**src/rtl/btn_debounce.sv**
```systemverilog
// btn_debounce: four-channel push-button conditioner.
// Each raw button is synchronised into clk through two flops. It is then
// debounced by a per-channel stability counter. The outputs are clean levels
// plus optional one-cycle press/release pulses.
// Optional feature macro: BTN_DEBOUNCE_EDGE_EN. When it is defined, the
// btn_rise/btn_fall pulse registers are built. Otherwise both ports are tied to 0.
module btn_debounce #(
    parameter int unsigned N               = 4,
    parameter int unsigned DEBOUNCE_CYCLES = 1000000,
    parameter int unsigned CW              = 24
) (
    input  logic         clk,
    input  logic         rst,
    input  logic [N-1:0] btn,
    output logic [N-1:0] btn_db,
    output logic [N-1:0] btn_rise,
    output logic [N-1:0] btn_fall
);

    localparam logic [CW-1:0] LAST = CW'(DEBOUNCE_CYCLES - 1);

    logic [N-1:0]  sync1;
    logic [N-1:0]  sync2;
    logic [N-1:0]  db_q;
    logic [CW-1:0] cnt [N];
    logic [N-1:0]  upd;

    // Two-flop synchroniser for the asynchronous raw inputs
    always_ff @(posedge clk) begin
        if (rst) begin
            sync1 <= '0;
            sync2 <= '0;
        end else begin
            sync1 <= btn;
            sync2 <= sync1;
        end
    end

    // A channel commits its pending change when the count has completed
    always_comb begin
        upd = '0;
        for (int unsigned i = 0; i < N; i++) begin
            upd[i] = (sync2[i] != db_q[i]) && (cnt[i] == LAST);
        end
    end

    // Per-channel stability counters and debounced levels
    always_ff @(posedge clk) begin
        if (rst) begin
            db_q <= '0;
            for (int unsigned i = 0; i < N; i++) begin
                cnt[i] <= '0;
            end
        end else begin
            for (int unsigned i = 0; i < N; i++) begin
                if (sync2[i] == db_q[i]) begin
                    cnt[i] <= '0;
                end else if (upd[i]) begin
                    db_q[i] <= sync2[i];
                    cnt[i]  <= '0;
                end else begin
                    cnt[i] <= cnt[i] + 1'b1;
                end
            end
        end
    end

    assign btn_db = db_q;

`ifdef BTN_DEBOUNCE_EDGE_EN
    logic [N-1:0] rise_q;
    logic [N-1:0] fall_q;

    // Pulses register in the same edge as the level change, so each pulse
    // lines up with the first cycle of the new btn_db value
    always_ff @(posedge clk) begin
        if (rst) begin
            rise_q <= '0;
            fall_q <= '0;
        end else begin
            rise_q <= upd & sync2;
            fall_q <= upd & ~sync2;
        end
    end

    assign btn_rise = rise_q;
    assign btn_fall = fall_q;
`else
    assign btn_rise = '0;
    assign btn_fall = '0;
`endif

endmodule
```
**config.mk**
```make
export PLATFORM = asap7
export DESIGN_NAME = btn_debounce
export DESIGN_NICKNAME = d
export VERILOG_FILES = /design/src/rtl/btn_debounce.sv
export SDC_FILE = /design/constraint.sdc
export NUM_CORES = 1
export LEC_CHECK = 0
export BUFFER_PORTS_ARGS = -buffer_cell BUFx2_ASAP7_75t_R
export CORE_ASPECT_RATIO = 2
export CORE_UTILIZATION = 65
export CORNER = TC
export CTS_CLUSTER_DIAMETER = 50
export CTS_CLUSTER_SIZE = 28
export DETAILED_ROUTE_END_ITERATION = 6
export PLACE_DENSITY_LB_ADDON = 0.1
export SETUP_SLACK_MARGIN = 15.0
export SLEW_MARGIN = 20
export SYNTH_ARGS = -nofsm -noshare
export SYNTH_HDL_FRONTEND = slang
export SYNTH_SLANG_ARGS = --single-unit
```
**constraint.sdc**
```tcl
# times in ps, capacitances in fF
create_clock -name clk -period 475 [get_ports clk]
set_input_delay 23.75 -clock clk [delete_from_list [all_inputs] [get_ports clk]]
set_output_delay 23.75 -clock clk [all_outputs]
set_load 0.5 [all_outputs]
```
==> results_dict.tcl, run 1 <==
set metrics [dict create \
    cts_post_setup_buffers_inserted 0 \
    clock-root-buffer "BUFx4" \
    initialDrtViolationCount 54 \
    rsz_0062_raised_after_global_routing "false" \
    cts-htree-levels 3 \
    clock.fmax_ghz 2.761 \
    fp.coreArea_um2 103.5 \
    hold_class "primary input to flop" \
    ioPinCount 18 \
    synthMostInstantiatedCell "DFFHQNx1" \
    via_per_inst 6.685 \
    start_util 0.6652 \
    postSynthCellCount 499 \
    status "finished clean" \
    setup_violations 0 \
    regToRegSetupSlack_ps 113 \
    worst_tran_pin_value_ps 136.4 \
    cts_inserted_buffers 9 \
    report.final.hold_viol_count 0 \
    xor_and_xnor_area_share_after_synthesis 0.06287 \
    detailroute.via_count 4165 \
    post-route-min-period_ps 362.2 \
    gr-usage-all-layers 0.08148 \
    drc 0 \
    floorplan.die_area_um2 153.6 \
    combinational_family_with_the_most_area_after_synthesis "simple AND/OR/NAND/NOR gates" \
    global_route.usage.m4 0.02245 \
    chipWidth_um 9.278 \
    hpwlAfterDp_um 729.7 \
    first_global_vias 4093 \
    m3_usage 0.1880 \
    nNetsFinal 521 \
    dominantRegCellSynth "DFFHQNx1" \
    number_of_placement_rows 53 \
    timing.critical_path.required_ps 536 \
    yosys.area.top_type "DFFHQNx1" \
    totalPowerFinal_mw 0.4150 \
    critical_path.reg2reg.endpoint "cnt[0][21]$_SDFF_PN0_" \
    gp_congestion 0.5427 \
    io_buffer_count 9 \
    critical_path.max_fanout 20 \
    grt.overflow.total 0 \
    synth_compound_gate_area_share 0.06393 \
    grt_pass1_wl_um 1716 \
    top_cells_by_count_synth "DFFHQNx1 (108), AND3x1 (66), NAND2x1 (60)" \
    post_cts_resized 0 \
    routedWlPerCell_um 1.616 \
    layout_worst_path_cycle_share 0.7624 \
    setup.worst_path.start_class "flop" \
    synth_sequential_area_ratio 0.4572 \
    rr_startpoint "cnt[0][0]$_SDFF_PN0_" \
    synth.distinct_cells 26 \
    drv_cap 0 \
    postRouteWirelength_um 1007 \
    clock_tree_from_tritoncts "built" \
    drt_pre_antenna_iters 4 \
    startpoint "cnt[0][0]$_SDFF_PN0_" \
    setup.worst_path.class "flop to flop" \
    drive_gt1_frac 0.2476 \
    crit_path_end_kind "flop" \
    cts_buffer_depth 2 \
    power_per_cell_area_nw_per_um2 5647 \
    antennaDiodeCount 0 \
    irDropWorstVdd_uv 2239 \
    hold-worst-slack_ps 6.872 \
    syn_to_final_growth_pct 6.689 \
    timing.slew.headroom 0.5737 \
    synthesis.area_per_instance_um2 0.1380 \
    detail-route-antenna-nets 0 \
    ffs_w_async_s_r_synth 0 \
    stdcell_count 623 \
    synth_top_cell_area_share 0.4572 \
    area_share_of_fa_ha_maj_cells_after_synthesis 0 \
    synth_area_um2 68.88 \
    path_clk_slew_ps 29 \
    grt_start_max_net_pins 24 \
    synth_simple_gate_area_frac 0.3774 \
    r2r_cells 5 \
    critical_path.endpoint "cnt[0][21]$_SDFF_PN0_" \
    chipHeight_um 16.56 \
    maxSlewViolCount 0 \
    clock_latency_ps 66 \
    place.detailed.instances 600 \
    m2_usage 0.1580 \
    grt_busiest_layer "M3" \
    timing.clock.skew_ps 4.692 \
    clock-sinks 108 \
    finalSetupTns_ps 0 \
    arrival_ps 423 \
    post_synth_main_area_contributors "DFFHQNx1 (46%), AND3x1 (8.4%), NAND2x1 (7.6%), OR3x1 (5.1%), XOR2x2 (4.7%)" \
    total_leakage_power_nw 64.53 \
    yosysWarnings 1 \
    synth_seq_cells 108 \
]
## cell type report
cell class                 instances  area (µm²)
clock buffer                      12       1.443
clock inverter                     1     0.07290
fill                             556       30.06
inverter                          21      0.9185
multi-input combinational        348       34.73
sequential                       108       31.49
tap                              106       3.091
tie                                8      0.3499
timing repair buffer              19       1.385
## sequential cells by signal, summed over array words and instances, names as in the netlist
register / cells
sync1: 4
cnt: 96
btn_db: 4
sync2: 4
## power by group
group          switching [mW]  internal [mW]
Combinational         0.00419        0.00380
Clock                  0.0812         0.0567
Sequential           0.000982          0.268
## per-stage QoR
step	setup WS [ps]	area [µm²]	utilization
6_report	112.8	73.48	0.7097
5_1_grt	105.3	73.48	0.7097
4_1_cts	118.5	73.48	0.7097
3_5_place_dp	117.2	71.24	0.6880
3_3_place_gp	124.3	71.24	0.6880
2_1_floorplan	141.2	69.18	-
## placed cells by master, fill, tap and decap left out, types with 16 or more instances in the layout
cell type,count
OR3x1,40
NAND2x1,60
XOR2x2,20
DFFHQNx1,108
INVx1,21
OAI21x1,22
OR4x1,26
AND3x1,66
OR5x1,16
OR2x2,25
BUFx2,19
AND2x2,30
## worst min-delay path by stage
stage / start / to / cells after the start
2_1_floorplan: btn[0] / sync1[0]$_SDFF_PP0_ / 1
3_3_place_gp: btn[1] / sync1[1]$_SDFF_PP0_ / 2
3_5_place_dp: btn[0] / sync1[0]$_SDFF_PP0_ / 2
4_1_cts: btn[0] / sync1[0]$_SDFF_PP0_ / 4
5_1_grt: btn[3] / sync1[3]$_SDFF_PP0_ / 4
6_report: btn[3] / sync1[3]$_SDFF_PP0_ / 4
## per-layer routing
metal | vias up | share of wire | wire, µm
M4 | 22 | 0.044 | 44
M6 | 0 | 0 | 0
M7 | - | 0 | 0
M3 | 147 | 0.57 | 571
M5 | 0 | 0.020 | 20
M2 | 2250 | 0.37 | 371
M1 | 1746 | - | -
## what timing repair did
item | 4_1_cts | 5_1_grt
setup endpoints to repair | 0 | 0
hold buffers | 10 | 0
hold endpoints to repair | 8 | 0
## worst max-delay path, stage by stage, from the launching register on
cell	delay (ps)
DFFHQNx1	73
OR4x1	72
OR3x1	46
OR4x1	55
AND2x2	49
OA211x2	54
## cells by family after synthesis
logic type                after synthesis
and+or+nand+nor                       284
DFF                                   108
AOI/OAI and AO/OA                      37
xor gates and xnor gates               27
other                                   1
buffers and inverters                  42
Note: power is estimated with default switching activity, not from simulation.
==> run 2: changes to the inputs <==
--- a/config.mk
+++ b/config.mk
@@ -5,9 +5,10 @@
 export SDC_FILE = /design/constraint.sdc
 export NUM_CORES = 1
 export LEC_CHECK = 0
+export ABC_AREA = 1
 export BUFFER_PORTS_ARGS = -buffer_cell BUFx2_ASAP7_75t_R
 export CORE_ASPECT_RATIO = 2
-export CORE_UTILIZATION = 65
+export CORE_UTILIZATION = 63
 export CORNER = TC
 export CTS_CLUSTER_DIAMETER = 50
 export CTS_CLUSTER_SIZE = 28
==> constraint.sdc (replaced) <==
# times in ps, capacitances in fF
create_clock -name clk -period 350 [get_ports clk]
set_input_delay 17.5 -clock clk [delete_from_list [all_inputs] [get_ports clk]]
set_output_delay 17.5 -clock clk [all_outputs]
set_load 0.5 [all_outputs]
==> results_dict.tcl, run 2 <==
set metrics [dict create \
    drc 0 \
    min_delay_path_depth 5 \
    chipHeight_um 19.11 \
    ffs_w_async_s_r_synth 0 \
    clock-sinks 108 \
    detailroute.via_count 5401 \
    status "finished clean" \
    global_route.usage.m4 0.01596 \
    synth.distinct_cells 28 \
    cts_post_setup_buffers_inserted 0 \
    area_share_of_fa_ha_maj_cells_after_synthesis 0 \
    drive_gt1_frac 0.1970 \
    setup.worst_path.start_class "flop" \
    cts_inserted_buffers 9 \
    largest_register_ff_count 96 \
    clock-root-buffer "BUFx4" \
    r2r_cells 8 \
    maxSlewViolCount 0 \
    cts-htree-levels 3 \
    dpl-instance-area_um2 95.83 \
    path_clk_slew_ps 35 \
    m3_usage 0.1876 \
    top_library_cells_by_usage_in_the_layout_fill_and_taps_aside "NOR2x1 (159), NAND2x1 (126), DFFHQNx1 (108)" \
    grt_start_max_net_pins 20 \
    top_cells_by_count_synth "NOR2x1 (159), NAND2x1 (126), DFFHQNx1 (108)" \
    postRouteWirelength_um 1298 \
    xor_and_xnor_area_share_after_synthesis 0.04345 \
    synth_seq_cells 108 \
    first_global_vias 5345 \
    fp.coreArea_um2 144.2 \
    timing.critical_path.required_ps 404 \
    cts_buffer_depth 2 \
    worst_tran_pin_value_ps 89.84 \
    gp_congestion 0.5322 \
    totalPowerFinal_mw 0.5891 \
    critical_path.max_fanout 17 \
    postSynthCellCount 753 \
    hold_class "primary input to flop" \
    holdCritStartpoint "rst" \
    via_per_inst 5.916 \
    initialDrtViolationCount 63 \
    syn_to_final_growth_pct 7.442 \
    grt_pass1_wl_um 2256 \
    rr_startpoint "cnt[0][0]$_SDFF_PN0_" \
    detail-route-antenna-nets 0 \
    routedWlPerCell_um 1.422 \
    synthesis.area_per_instance_um2 0.1225 \
    critical_path.reg2reg.endpoint "cnt[0][23]$_SDFF_PN0_" \
    rsz_0062_raised_after_global_routing "false" \
    total_leakage_power_nw 81.13 \
    drt_pre_antenna_iters 4 \
    synth_compound_gate_area_share 0.08437 \
    power_per_cell_area_nw_per_um2 5942 \
    synthMostInstantiatedCell "NOR2x1" \
    regToRegSetupSlack_ps 40 \
    arrival_ps 364 \
    floorplan.die_area_um2 201.8 \
    yosys.area.top_type "DFFHQNx1" \
    irDropWorstVdd_uv 2863 \
    grt_busiest_layer "M3" \
    crit_path_end_kind "flop" \
    hpwlAfterDp_um 1008 \
    grt.overflow.total 0 \
    combinational_family_with_the_most_area_after_synthesis "simple AND/OR/NAND/NOR gates" \
    layout.cells.most_common "NOR2x1" \
    report.final.hold_viol_count 0 \
    nNetsFinal 788 \
    synth_sequential_area_ratio 0.3413 \
    gr-usage-all-layers 0.08452 \
    worstHoldEndpoint "cnt[3][5]$_SDFF_PN0_" \
    setup_violations 0 \
    finalSetupTns_ps 0 \
    layout_worst_path_cycle_share 0.8862 \
    post-route-min-period_ps 310.2 \
    dominantRegCellSynth "DFFHQNx1" \
    chipWidth_um 10.56 \
    setup.worst_path.class "flop to flop" \
    synth_top_cell_area_share 0.3413 \
    number_of_placement_rows 63 \
    drv_cap 0 \
    timing.clock.skew_ps 6.925 \
    final_cell_area_um2 99.14 \
    clock_latency_ps 70 \
    io_buffer_count 9 \
    m2_usage 0.1801 \
    synth_simple_gate_area_frac 0.4660 \
    clock_tree_from_tritoncts "built" \
    register_ranked_first_by_flip_flop_count "cnt" \
    antennaDiodeCount 0 \
    ioPinCount 18 \
    synth_area_um2 92.28 \
    post_synth_main_area_contributors "DFFHQNx1 (34%), NOR2x1 (15%), NAND2x1 (12%), NAND3x1 (4.7%), INVx1 (4.2%)" \
    timing.slew.headroom 0.7193 \
    yosysWarnings 1 \
    start_util 0.6399 \
    clock.fmax_ghz 3.224 \
]
-- run 2: changes by cell type after synthesis, moves of 27 or more --
cell / delta
OR3x1: -34
NOR2x1: +148
NAND2x1: +66
NAND3x1: +27
INVx1: +68
AND3x1: -29
-- run 2: stage by stage --
stage	setup slack [ps]	hold WS, ps	utilization	cells
floorplan	73.32	24.56	-	760
global placement	52.55	41.32	0.6645	882
detailed placement	45.55	41.56	0.6645	882
CTS	42.66	7.462	0.6875	913
global route	27.42	8.316	0.6875	913
finish	39.84	8.743	0.6875	913
-- run 2: final cells by class --
type,instances,area [µm²]
clock buffer,11,1.239
clock inverter,5,0.9769
fill,803,45.07
inverter,95,4.257
multi-input combinational,529,54.79
sequential,108,31.49
tap,126,3.674
tie,8,0.3499
timing repair buffer,31,2.362
-- run 2: critical path: stages (launching register included) --
cell and delay [ps]:
DFFHQNx1 76, NOR2x2 28, NAND2x2 34, NOR2x1 18, NAND2x1 17, NOR2x1 21
NOR2x2 46, INVx2 30, AOI21x1 18
-- run 2: worst max-delay path by stage --
stage | startpoint | to | slack (ps) | cells after the start
4_1_cts | cnt[0][0]$_SDFF_PN0_ | cnt[0][23]$_SDFF_PN0_ | 43 | 8
5_1_grt | cnt[0][0]$_SDFF_PN0_ | cnt[0][21]$_SDFF_PN0_ | 27 | 8
2_1_floorplan | cnt[0][0]$_SDFF_PN0_ | cnt[0][14]$_SDFF_PN0_ | 73 | 8
6_report | cnt[0][0]$_SDFF_PN0_ | cnt[0][23]$_SDFF_PN0_ | 40 | 8
3_5_place_dp | cnt[0][0]$_SDFF_PN0_ | cnt[0][23]$_SDFF_PN0_ | 46 | 8
3_3_place_gp | cnt[0][0]$_SDFF_PN0_ | cnt[0][21]$_SDFF_PN0_ | 53 | 8
-- run 2: logic make-up (layout without fill, tap and decap cells) --
kind of cell / Yosys count / after routing
buffers and inverters: 115 / 142
AO/OA/AOI/OAI: 70 / 70
flip-flops: 108 / 108
AND/OR/NAND/NOR: 434 / 434
XOR/XNOR: 25 / 25
other: 1 / 8
-- run 2: metal layers --
metal,vias up,routed length [µm]
M7,-,0
M6,0,0
M5,0,27
M4,24,46
M3,123,699
M2,2885,524
M1,2369,-
-- run 2: timing repair --
item	CTS	global route
endpoints found under the hold margin	11	0
hold buffers	15	0
resized for setup	0	0
-- run 2: report_power, final --
part | leakage (nW) | switching (mW) | internal [mW]
sequential | 23.7 | 0.00145 | 0.363
clock | 2.31 | 0.134 | 0.0751
combinational | 55.2 | 0.00863 | 0.00635
==> run 3: changes to the inputs <==
==> constraint.sdc (replaced) <==
# times in ps, capacitances in fF
create_clock -name clk -period 307 [get_ports clk]
set_input_delay 15.35 -clock clk [delete_from_list [all_inputs] [get_ports clk]]
set_output_delay 15.35 -clock clk [all_outputs]
set_load 0.5 [all_outputs]
==> results_dict.tcl, run 3 (synthesized netlist as in run 2, its figures left out) <==
set metrics [dict create \
    min_delay_path_depth 5 \
    timing.critical_path.required_ps 361 \
    clock_latency_ps 70 \
    setup.worst_path.class "flop to flop" \
    rsz_0062_raised_after_global_routing "false" \
    cts_buffer_depth 2 \
    detail-route-antenna-nets 0 \
    total_leakage_power_nw 85.11 \
    start_util 0.6399 \
    first_global_vias 5378 \
    routedWlPerCell_um 1.422 \
    wp_buf_inv 1 \
    syn_to_final_growth_pct 9.843 \
    dr_wl_m4_um 49 \
    cpLargestDelayFamily "simple AND/OR/NAND/NOR gates" \
    post-route-min-period_ps 280.6 \
    grt_pass1_wl_um 2287 \
    grt.overflow.total 0 \
    r2r_cells 7 \
    maxSlewViolCount 0 \
    critical_path.max_fanout 23 \
    timing.slew.headroom 0.7776 \
    report.final.hold_viol_count 0 \
    grt_start_max_net_pins 24 \
    initialDrtViolationCount 92 \
    hold_class "primary input to flop" \
    cts-htree-levels 3 \
    crit_path_max_incr_delay_ps 74 \
    largest_register_ff_count 96 \
    path_clk_slew_ps 35 \
    chipWidth_um 10.56 \
    top_library_cells_by_usage_in_the_layout_fill_and_taps_aside "NOR2x1 (159), NAND2x1 (126), DFFHQNx1 (108)" \
    timing.clock.skew_ps 6.243 \
    fillCellCount 774 \
    switching_share 0.2343 \
    via_per_inst 5.871 \
    setup_violations 0 \
    power_per_cell_area_nw_per_um2 7130 \
    crit_path_end_kind "flop" \
    register_ranked_first_by_flip_flop_count "cnt" \
    worst_tran_pin_value_ps 71.15 \
    worst_path_max_delay_cell "DFFHQNx1" \
    totalPowerFinal_mw 0.7227 \
    layout.cells.most_common "NOR2x1" \
    nNetsFinal 800 \
    drt-m2-wl_um 507 \
    regArea_um2 31.49 \
    seq_power_share 0.575 \
    fp.coreArea_um2 144.2 \
    cts_inserted_buffers 9 \
    crit_path_cell_trace "NOR2x1 -> NAND2x1 -> NOR2x1 -> NAND3x1 -> OAI21x1 -> BUFx6f -> NOR2x1" \
    irDropWorstVdd_uv 3327 \
    layout_worst_path_cycle_share 0.9139 \
    drv_cap 0 \
    clock-root-buffer "BUFx4" \
    chipHeight_um 19.11 \
    comb_power_share 0.025 \
    floorplan.die_area_um2 201.8 \
    gr-usage-all-layers 0.08547 \
    setup.worst_path.start_class "flop" \
    io_buffer_count 9 \
    routed-wl-m3_um 732 \
    postRouteWirelength_um 1315 \
    antennaDiodeCount 0 \
    hpwlAfterDp_um 1025 \
    arrival_ps 335 \
    status "finished clean" \
    netSwitchingPower_mw 0.1693 \
    finalSetupTns_ps 0 \
    timing.critical_path.depth 7 \
    drive_gt1_frac 0.2090 \
    drc 0 \
    detailroute.via_count 5431 \
    clock-sinks 108 \
    clock.fmax_ghz 3.564 \
    clock_tree_from_tritoncts "built" \
    final_core_util 0.7029 \
    internal_power_mw 0.5533 \
    multi_input_area_um2 54.79 \
    drt_pre_antenna_iters 4 \
    number_of_placement_rows 63 \
    ioPinCount 18 \
    gp_congestion 0.5591 \
    worst_path_most_repeated_cell "NOR2x1" \
    clockPowerShare 0.400 \
    post_cts_resized 0 \
]
## run 3: cell types whose count changed in the layout (fill, tap and decap cells not counted)
cell / delta
BUFx6f: +3
BUFx4f: -1
BUFx3: +9
INVx6: -2
CKINVDCx6p67: +1
BUFx24: +2
CKINVDCx5p33: +1
BUFx10: -1
## run 3: power by group through the flow
stage | combinational (mW) | sequential, mW | clock, mW
floorplan | 0.0132 | 0.434 | 0
global placement | 0.0142 | 0.435 | 0
detailed placement | 0.0143 | 0.435 | 0
CTS | 0.0175 | 0.416 | 0.294
global route | 0.0188 | 0.416 | 0.306
finish | 0.0177 | 0.416 | 0.289
## run 3: metrics by stage
stage | setup WS [ps] | instances | hold WS (ps) | cell area, µm²
after CTS | 25.18 | 923 | 6.552 | 101.2
after detailed placement | 29.97 | 892 | 39.28 | 96.88
after floorplan | 30.32 | 760 | 22.41 | 92.58
after global routing | 16.58 | 925 | 3.652 | 101.4
final | 26.43 | 925 | 6.987 | 101.4
after global placement | 34.38 | 892 | 39.23 | 96.88
## run 3: repair_timing
item / 4_1_cts / 5_1_grt
endpoints found under the setup margin: 0 / 1
hold endpoints to repair: 11 / 0
setup buffers: 0 / 2
hold buffers: 15 / 0
## run 3: worst register-to-register path: stages (launching register included)
cell	delay [ps]
DFFHQNx1	74
NOR2x1	33
NAND2x1	36
NOR2x1	22
NAND3x1	27
OAI21x1	16
BUFx6f	30
NOR2x1	28
## run 3: worst paths after layout
path	startpoint	end	slack, ps
setup / recovery	cnt[3][17]$_SDFF_PN0_	cnt[3][21]$_SDFF_PN0_	26
hold / removal	rst	cnt[3][5]$_SDFF_PN0_	7
setup reg to reg	cnt[3][17]$_SDFF_PN0_	cnt[3][21]$_SDFF_PN0_	26
hold reg to reg	sync1[0]$_SDFF_PP0_	sync2[0]$_SDFF_PP0_	44
## run 3: cell type report
| type | count | area share |
|---|---|---|
| flip-flops and latches | 108 | 0.3107 |
| clock buffers | 11 | 0.01769 |
| clock inverters | 5 | 0.01395 |
| multi-input cells | 529 | 0.5406 |
| repair buffers | 43 | 0.03539 |
| well taps | 126 | 0.03625 |
| tie cells | 8 | 0.003452 |
| inverters | 95 | 0.04200 |
## run 3: layer usage
layer  vias to the layer above  share of wire  track usage
M1                        2393              -            -
M2                        2897           0.39       0.1769
M3                         119           0.56       0.1923
M4                          22          0.037      0.01798
M5                           0          0.021      0.02388
M6                           0              0            0
M7                           -              0            0
